`config.mk`:
```
export PLATFORM = ihp-sg13g2
export DESIGN_NAME = gnt_rr_arbiter_flat
export DESIGN_NICKNAME = d
export VERILOG_FILES = /design/src/rtl/gnt_rr_arbiter_if.sv /design/src/rtl/gnt_rr_arbiter.sv /design/src/flat_wrapper.sv
export SDC_FILE = /design/constraint.sdc
export NUM_CORES = 1
export LEC_CHECK = 0
export BUFFER_PORTS_ARGS = -buffer_cell sg13g2_buf_2
export CORE_UTILIZATION = 35
export CTS_BUF_LIST = sg13g2_buf_4 sg13g2_buf_8
export DETAILED_ROUTE_END_ITERATION = 10
export SYNTH_ARGS = -nofsm -noshare
export SYNTH_HDL_FRONTEND = slang
export SYNTH_SLANG_ARGS = --single-unit
```
`constraint.sdc`:
```
create_clock -name clk -period 1.49 [get_ports clk]
set_clock_uncertainty 0.1 [all_clocks]
set_input_delay 0.149 -clock clk [delete_from_list [all_inputs] [get_ports clk]]
set_output_delay 0.149 -clock clk [all_outputs]
set_load 0.02 [all_outputs]
```
`src/rtl/gnt_rr_arbiter_if.sv`:
```
// Request/grant bundle between requesters and the round-robin grant arbiter.
// master = arbiter side (drives grants), slave = requester/consumer side.
interface gnt_rr_arbiter_if #(
    parameter int N = 4
);
    localparam int IW = (N > 1) ? $clog2(N) : 1;

    logic [N-1:0]  req;
    logic [N-1:0]  gnt;
    logic          gnt_any;
    logic [IW-1:0] gnt_id;
    logic          timeout;
    logic [IW-1:0] timeout_id;
    logic [N-1:0]  mask;

    modport master (
        input  req,
        output gnt, gnt_any, gnt_id, timeout, timeout_id, mask
    );

    modport slave (
        output req,
        input  gnt, gnt_any, gnt_id, timeout, timeout_id, mask
    );
endinterface

```
`src/rtl/gnt_rr_arbiter.sv`:
```
// Round-robin grant arbiter with a tenure watchdog that forcibly revokes a grant
// held for MAX_HOLD cycles and masks the offender until it drops its request.
module gnt_rr_arbiter #(
    parameter int N        = 4,
    parameter int MAX_HOLD = 8
) (
    input  logic               clk,
    input  logic               reset,
    gnt_rr_arbiter_if.master   bus
);
    localparam int IW = (N > 1) ? $clog2(N) : 1;
    localparam int CW = $clog2(MAX_HOLD + 1);

    localparam logic [1:0] S_IDLE   = 2'd0;
    localparam logic [1:0] S_GRANT  = 2'd1;
    localparam logic [1:0] S_REVOKE = 2'd2;

    logic [1:0]    state_q, state_d;
    logic [IW-1:0] owner_q, owner_d;
    logic [IW-1:0] rr_ptr_q, rr_ptr_d;
    logic [CW-1:0] cnt_q, cnt_d;
    logic [N-1:0]  mask_q, mask_d;
    logic [N-1:0]  gnt_q, gnt_d;
    logic [IW-1:0] gnt_id_q, gnt_id_d;
    logic          timeout_q, timeout_d;
    logic [IW-1:0] timeout_id_q, timeout_id_d;

    logic [N-1:0]  elig;
    logic          pick_vld;
    logic [IW-1:0] pick_idx;
    logic          owner_req;

    function automatic logic [N-1:0] onehot(input logic [IW-1:0] idx);
        logic [N-1:0] v;
        v      = '0;
        v[idx] = 1'b1;
        return v;
    endfunction

    function automatic logic [IW-1:0] next_idx(input logic [IW-1:0] idx);
        return (idx == IW'(N - 1)) ? '0 : idx + 1'b1;
    endfunction

    function automatic logic [CW-1:0] sat_inc(input logic [CW-1:0] c);
        return (c >= CW'(MAX_HOLD)) ? c : c + 1'b1;
    endfunction

    // Rotating priority search starting at the rr pointer.
    always_comb begin
        elig     = bus.req & ~mask_q;
        pick_vld = 1'b0;
        pick_idx = '0;
        for (int k = 0; k < N; k++) begin
            if (!pick_vld && elig[(int'(rr_ptr_q) + k) % N]) begin
                pick_vld = 1'b1;
                pick_idx = IW'((int'(rr_ptr_q) + k) % N);
            end
        end
    end

    assign owner_req = bus.req[owner_q];

    always_comb begin
        state_d      = state_q;
        owner_d      = owner_q;
        rr_ptr_d     = rr_ptr_q;
        cnt_d        = cnt_q;
        gnt_d        = '0;
        gnt_id_d     = '0;
        timeout_d    = 1'b0;
        timeout_id_d = '0;
        // A dropped request always lifts that requester's mask.
        mask_d       = mask_q & bus.req;

        case (state_q)
            S_IDLE: begin
                if (pick_vld) begin
                    state_d  = S_GRANT;
                    owner_d  = pick_idx;
                    cnt_d    = '0;
                    rr_ptr_d = next_idx(pick_idx);
                    gnt_d    = onehot(pick_idx);
                    gnt_id_d = pick_idx;
                end
            end
            S_GRANT: begin
                // Release wins over revoke when both land on the same edge.
                if (!owner_req) begin
                    state_d = S_IDLE;
                end else if (cnt_q == CW'(MAX_HOLD - 1)) begin
                    state_d         = S_REVOKE;
                    mask_d[owner_q] = 1'b1;
                    timeout_d       = 1'b1;
                    timeout_id_d    = owner_q;
                end else begin
                    cnt_d    = sat_inc(cnt_q);
                    gnt_d    = onehot(owner_q);
                    gnt_id_d = owner_q;
                end
            end
            S_REVOKE: begin
                state_d = S_IDLE;
            end
            default: begin
                state_d = S_IDLE;
            end
        endcase
    end

    always_ff @(posedge clk or posedge reset) begin
        if (reset) begin
            state_q      <= S_IDLE;
            owner_q      <= '0;
            rr_ptr_q     <= '0;
            cnt_q        <= '0;
            mask_q       <= '0;
            gnt_q        <= '0;
            gnt_id_q     <= '0;
            timeout_q    <= 1'b0;
            timeout_id_q <= '0;
        end else begin
            state_q      <= state_d;
            owner_q      <= owner_d;
            rr_ptr_q     <= rr_ptr_d;
            cnt_q        <= cnt_d;
            mask_q       <= mask_d;
            gnt_q        <= gnt_d;
            gnt_id_q     <= gnt_id_d;
            timeout_q    <= timeout_d;
            timeout_id_q <= timeout_id_d;
        end
    end

    assign bus.gnt        = gnt_q;
    assign bus.gnt_any    = |gnt_q;
    assign bus.gnt_id     = gnt_id_q;
    assign bus.timeout    = timeout_q;
    assign bus.timeout_id = timeout_id_q;
    assign bus.mask       = mask_q;
endmodule

```
`src/flat_wrapper.sv`:
```
// flat-port wrapper written by rule: the top's interface ports become plain ports
module gnt_rr_arbiter_flat 
#(
    parameter int N        = 4,
    parameter int MAX_HOLD = 8
)
  (clk, reset, bus_req, bus_gnt, bus_gnt_any, bus_gnt_id, bus_timeout, bus_timeout_id, bus_mask);
  gnt_rr_arbiter_if #(.N(N)) bus_i ();
  input  logic clk;
  input  logic reset;
  input wire logic [$bits(bus_i.req)-1:0] bus_req;
  output wire logic [$bits(bus_i.gnt)-1:0] bus_gnt;
  output wire logic [$bits(bus_i.gnt_any)-1:0] bus_gnt_any;
  output wire logic [$bits(bus_i.gnt_id)-1:0] bus_gnt_id;
  output wire logic [$bits(bus_i.timeout)-1:0] bus_timeout;
  output wire logic [$bits(bus_i.timeout_id)-1:0] bus_timeout_id;
  output wire logic [$bits(bus_i.mask)-1:0] bus_mask;
  assign bus_i.req = bus_req;
  assign bus_gnt = bus_i.gnt;
  assign bus_gnt_any = bus_i.gnt_any;
  assign bus_gnt_id = bus_i.gnt_id;
  assign bus_timeout = bus_i.timeout;
  assign bus_timeout_id = bus_i.timeout_id;
  assign bus_mask = bus_i.mask;
  gnt_rr_arbiter #(.N(N), .MAX_HOLD(MAX_HOLD)) u_core (.clk(clk), .reset(reset), .bus(bus_i));
endmodule
```
==> flow_summary.json, run 1 <==
{
  "fin_crit_ps": 1200,
  "ctsHoldBuffers": 0,
  "worstRegToRegCells": 5,
  "wl_metal3_um": 1460,
  "synth.avg_cell_area_um2": 18.5,
  "dieArea_um2": 12100,
  "worstSetupEndpointType": "register",
  "grt_pass1_wl_um": 5680,
  "synthDistinctLibCells": 28,
  "yosys-top-cells-count": "dfrbpq_1, inv_1, o21ai_1",
  "drv_fanout": 0,
  "clock-root-buffer": "buf_4",
  "yosysTopAreaCell": "dfrbpq_1",
  "final_net_count": 143,
  "start_kind": "register",
  "synth_cells": 107,
  "routed_via_density": 6.54,
  "syn_nets": 113,
  "dieWidth_um": 110,
  "vias": 890,
  "required_ps": 1460,
  "metal4WireLength_um": 105,
  "cp_data_arrival_time_ps": 1170,
  "n_tap_cell": 0,
  "outcome": "completed",
  "cts_tree": "done",
  "cts_setup_buffers": 0,
  "htree_num_levels": 2,
  "crit_end": "u_core.bus.gnt[1]$_DFF_PP0_",
  "setup_viol": 0,
  "grt_pass1_vias": 867,
  "syn2layout_area_growth_pct": 13.2,
  "ys_ff_latch": 23,
  "synth_flop_cell": "dfrbpq_1",
  "clk_latency_ps": 190,
  "antenna_cells": 0,
  "min_period_over_period": 0.807,
  "postLayoutCellArea_um2": 2240,
  "pwr-share-comb": 0.285,
  "dpl.hpwl_um": 2750,
  "post_cts.resized_instances": 0,
  "p_sw_mw": 0.537,
  "reg2reg_from": "u_core.rr_ptr_q[1]$_DFFE_PP0P_",
  "io_pins": 20,
  "ys_seq_area_frac": 0.570,
  "grt_usage": 0.0422,
  "hp-class": "in2reg",
  "yosys-top-cells-area": "dfrbpq_1, a21o_1, o21ai_1",
  "yosysWarnings": 1,
  "whs_ps": 61.6,
  "dieHeight_um": 110,
  "start_util": 0.368,
  "placementRows": 19,
  "seqPwrFrac": 0.586,
  "reg2reg_to": "u_core.bus.gnt[1]$_DFF_PP0_",
  "place_area_um2": 2160,
  "drc_errors": 0,
  "drtIter0Drc": 96,
  "finalSetupTns_ps": 0,
  "power.internal_mw": 1.42,
  "final_hold_viol_count": 0,
  "critPathKind": "reg2reg",
  "clk_pin_slew_ps": 40,
  "power_density_nw_per_um2": 874,
  "firstDrtPassIters": 4,
  "yosysMostFrequentCell": "dfrbpq_1",
  "gp_congestion": 0.449,
  "top_layer": "Metal4",
  "cts-buffers-inserted": 5,
  "nFillCells": 344,
  "rsz0062_at_grt": "no",
  "ant_nets": 0,
  "max_freq_ghz": 0.832,
  "yosysTopAreaCellShare": 0.570,
  "antenna_found_initial": 0,
  "clock_sinks": 23,
  "grt.overflow.total": 0,
  "switching_share": 0.275,
  "totalWireLength_um": 3460,
  "syn-cell-area_um2": 1980,
  "wl_per_cell_um": 25.4,
  "core_area_um2": 5380,
  "cp_max_fo": 7,
  "vdd_ir_drop_max_uv": 7260,
  "pwr-share-clk": 0.130,
  "final_layout_size_suffix_gt1_frac": 0.235,
  "maxSlewViolCount": 0,
  "p_leak_nw": 203,
  "wl_metal2_um": 1890,
  "max_cap_violations": 0,
  "worst_slew_margin_rel": 0.880,
  "port_buffers": 19,
  "tightest_slew_ps": 300,
  "hold_path.startpoint": "bus_req[1]",
  "crit_start": "u_core.rr_ptr_q[1]$_DFFE_PP0P_",
  "clock_path_buffers": 2,
  "rrSetupSlack_ps": 290,
  "grt_max_degree": 9
}
final cells by class:
class                      instances  area [um^2]  share of cell area
sequential                        23         1130               0.503
multi-input combinational         71          758               0.339
timing repair buffer              25          216              0.0964
clock buffer                       5         72.6              0.0324
inverter                          11         59.9              0.0267
clock inverter                     1         5.44             0.00243
layer usage:
metal	track usage	vias to the layer above
Metal5	0	-
Metal4	0	0
Metal3	0.0586	24
Metal2	0.118	417
Metal1	-	449
critical path, cell delays in order, from the launching register on:
cell,delay (ps)
dfrbpq_1,230
nor2b_1,100
a22oi_1,80
nand3_1,240
nor3_2,190
a21o_1,150
registers in the layout (all words and copies together), names as in the netlist:
name	flops
u_core.bus.gnt_id	2
u_core.state_q	2
u_core.bus.timeout	1
u_core.cnt_q	4
u_core.bus.timeout_id	2
u_core.bus.mask	4
u_core.bus.gnt	4
u_core.rr_ptr_q	2
u_core.owner_q	2
kinds of logic after synthesis:
family | after synthesis | share of synthesized area
AO/OA/AOI/OAI | 22 | 0.117
XOR/XNOR | 1 | 0.00734
buffers and inverters | 13 | 0.0468
flip-flops | 23 | 0.570
multiplexers | 1 | 0.0193
AND/OR/NAND/NOR | 47 | 0.239
per-stage QoR:
| stage | cells | util | power (mW) | worst slack [ps] |
|---|---|---|---|---|
| 6_report | 136 | 0.416 | 1.96 | 288 |
| 5_1_grt | 136 | 0.416 | 2.06 | 197 |
| 4_1_cts | 136 | 0.416 | 1.96 | 296 |
| 3_5_place_dp | 130 | 0.402 | 1.71 | 267 |
| 3_3_place_gp | 130 | 0.402 | 1.70 | 282 |
| 2_1_floorplan | 107 | - | 1.56 | 408 |
layout by cell type (no fill, tap or decap), types with 3 or more instances in the layout:
cell type / synthesis / final
dfrbpq_1: 23 / 23
buf_2: 1 / 19
inv_1: 11 / 12
o21ai_1: 10 / 10
a21o_1: 8 / 8
nand3_1: 6 / 6
nand2_1: 6 / 6
buf_1: 0 / 6
nor2_1: 5 / 5
buf_4: 0 / 5
nor2b_1: 4 / 4
nand4_1: 4 / 4
nor3_1: 4 / 4
nor2b_2: 3 / 3
power by group through the flow:
stage	logic (mW)	registers (mW)	clock network [mW]
after global placement	0.548	1.15	0
after global routing	0.621	1.16	0.285
after CTS	0.558	1.14	0.262
after detailed placement	0.554	1.15	0
after floorplan	0.391	1.16	0
final	0.557	1.15	0.253
how the worst min path moves through the flow:
stage | depth (start not counted) | end
5_1_grt | 3 | u_core.bus.mask[1]$_DFF_PP0_
3_5_place_dp | 2 | u_core.cnt_q[3]$_DFFE_PP0P_
2_1_floorplan | 2 | u_core.bus.mask[1]$_DFF_PP0_
3_3_place_gp | 2 | u_core.cnt_q[3]$_DFFE_PP0P_
6_report | 3 | u_core.bus.mask[1]$_DFF_PP0_
4_1_cts | 3 | u_core.bus.mask[3]$_DFF_PP0_
Note: power is estimated with default switching activity, not from simulation.
==> inputs of run 2 (changes only) <==
==> constraint.sdc (replaced) <==
create_clock -name clk -period 1.14 [get_ports clk]
set_clock_uncertainty 0.1 [all_clocks]
set_input_delay 0.114 -clock clk [delete_from_list [all_inputs] [get_ports clk]]
set_output_delay 0.114 -clock clk [all_outputs]
set_load 0.02 [all_outputs]
==> run 2 against run 1 <==
Die area unchanged. Critical path depth did not move. Setup slack got worse by 240 ps. Total power increased by 36%. Register-to-register slack got worse by 240 ps. Via count rose by 6.0%. Sequential share of layout area is 2.7 points lower. Maximum frequency up 9.6%. Core utilization increased by 2.7 points. Sequential cell count unchanged. Routed wire length grew 1.3%. Cell count grew 11%. Critical endpoint is now u_core.bus.gnt[3]$_DFF_PP0_. Largest cell class unchanged.
==> flow_summary.json, run 2 (synthesis gave the netlist of run 1 again) <==
{
  "wl_metal2_um": 1880,
  "cts-buffers-inserted": 5,
  "setup_ws_ps": 42.6,
  "clock_path_buffers": 2,
  "wl_per_cell_um": 23.2,
  "path_delay_family": "compound AO/OA/AOI/OAI gates",
  "worstSetupEndpointType": "register",
  "clock_sinks": 23,
  "start_kind": "register",
  "io_pins": 20,
  "n_tap_cell": 0,
  "antenna_found_initial": 0,
  "clock-root-buffer": "buf_4",
  "core_area_um2": 5380,
  "clk_latency_ps": 190,
  "place_area_um2": 2250,
  "maxSlewViolCount": 0,
  "dieHeight_um": 110,
  "gp_congestion": 0.463,
  "worst_slew_margin_rel": 0.912,
  "totalWireLength_um": 3500,
  "grt.overflow.total": 0,
  "antenna_cells": 0,
  "start_util": 0.368,
  "wl_metal3_um": 1440,
  "required_ps": 1100,
  "firstDrtPassIters": 4,
  "power_density_nw_per_um2": 1120,
  "syn2layout_area_growth_pct": 20.6,
  "layout_commonest_cell": "buf_2",
  "max_freq_ghz": 0.911,
  "routed_via_density": 6.25,
  "dieWidth_um": 110,
  "clk_pin_slew_ps": 40,
  "pre_cts_ws_ps": -9.90,
  "final_cell_mix": "buf_2, dfrbpq_1, buf_1",
  "outcome": "completed",
  "port_buffers": 19,
  "cp_data_arrival_time_ps": 1060,
  "ant_nets": 0,
  "final_hold_viol_count": 0,
  "grt_max_degree": 9,
  "p_leak_nw": 199,
  "vias": 943,
  "htree_num_levels": 2,
  "tightest_slew_ps": 221,
  "final_net_count": 158,
  "ctsHoldBuffers": 0,
  "final_core_util": 0.444,
  "drv_fanout": 0,
  "cp_max_fo": 7,
  "critPathSlowestCell": "dfrbpq_2",
  "drtIter0Drc": 41,
  "critPathKind": "reg2reg",
  "dieArea_um2": 12100,
  "grt_pass1_vias": 914,
  "grt_pass1_wl_um": 5640,
  "worstPathCellList": "nand2b_1 > a21o_1 > a21o_2 > or3_1 > o21ai_1",
  "final_layout_size_suffix_gt1_frac": 0.298,
  "vdd_ir_drop_max_uv": 8870,
  "dpl.hpwl_um": 2820,
  "metal4WireLength_um": 178,
  "postLayoutCellArea_um2": 2390,
  "drc_errors": 0,
  "whs_ps": 14.4,
  "setup_viol": 0,
  "hp-class": "in2reg",
  "worst-path-buf-inv": 0,
  "placementRows": 19,
  "finalPower_mw": 2.66,
  "max_cap_violations": 0,
  "cpPeakStageDelay_ps": 220,
  "grt_usage": 0.0427,
  "min_period_over_period": 0.963,
  "top_layer": "Metal4",
  "fin_crit_ps": 1100,
  "cts_tree": "done"
}
[run 2: metrics by stage]
step,cells,TNS [ps]
2_1_floorplan,107,0
3_3_place_gp,140,-11.0
3_5_place_dp,140,-9.90
4_1_cts,146,0
5_1_grt,151,-1.99
6_report,151,0
[run 2: worst reg2reg max path, stage delays in order (launching register included)]
cell and delay [ps]:
dfrbpq_2 220, nand2b_1 100, a21o_1 130, a21o_2 160, or3_1 170, o21ai_1 90
[run 2: report_power, final]
| part | total (mW) | internal [mW] | switching, mW |
|---|---|---|---|
| Combinational | 0.866 | 0.401 | 0.465 |
| Sequential | 1.47 | 1.39 | 0.0883 |
| Clock | 0.322 | 0.164 | 0.158 |
| Total | 2.66 | 1.95 | 0.711 |
[run 2: metal layers]
layer,track usage,vias to the layer above
Metal5,0,-
Metal4,0.00119,0
Metal3,0.0613,41
Metal2,0.116,422
Metal1,-,480
[run 2: path summary, 6_finish.rpt]
kind | slack [ps] | start | to | cells past startpoint
worst max-delay path | 40 | u_core.rr_ptr_q[1]$_DFFE_PP0P_ | u_core.bus.gnt[3]$_DFF_PP0_ | 5
worst min-delay path | 10 | bus_req[3] | u_core.bus.mask[3]$_DFF_PP0_ | 3
worst max register to register | 40 | u_core.rr_ptr_q[1]$_DFFE_PP0P_ | u_core.bus.gnt[3]$_DFF_PP0_ | 5
worst min register to register | 210 | u_core.cnt_q[3]$_DFFE_PP0P_ | u_core.cnt_q[3]$_DFFE_PP0P_ | 2
max in group asynchronous | 570 | reset | u_core.bus.timeout_id[0]$_DFF_PP0_ | 3
min in group asynchronous | 80 | reset | u_core.cnt_q[1]$_DFFE_PP0P_ | 2
[run 2: what timing repair did]
action / in CTS / in global routing
endpoints found under the setup margin: 0 / 12
setup buffers: 0 / 6
gates resized for setup: 0 / 12
[run 2: layout make-up]
class                           instances  area, um^2
Timing Repair Buffer                   40         347
Clock buffer                            5        72.6
Sequential cell                        23        1140
Clock inverter                          1        5.44
Multi-Input combinational cell         71         766
Fill cell                             325        2990
Inverter                               11        59.9
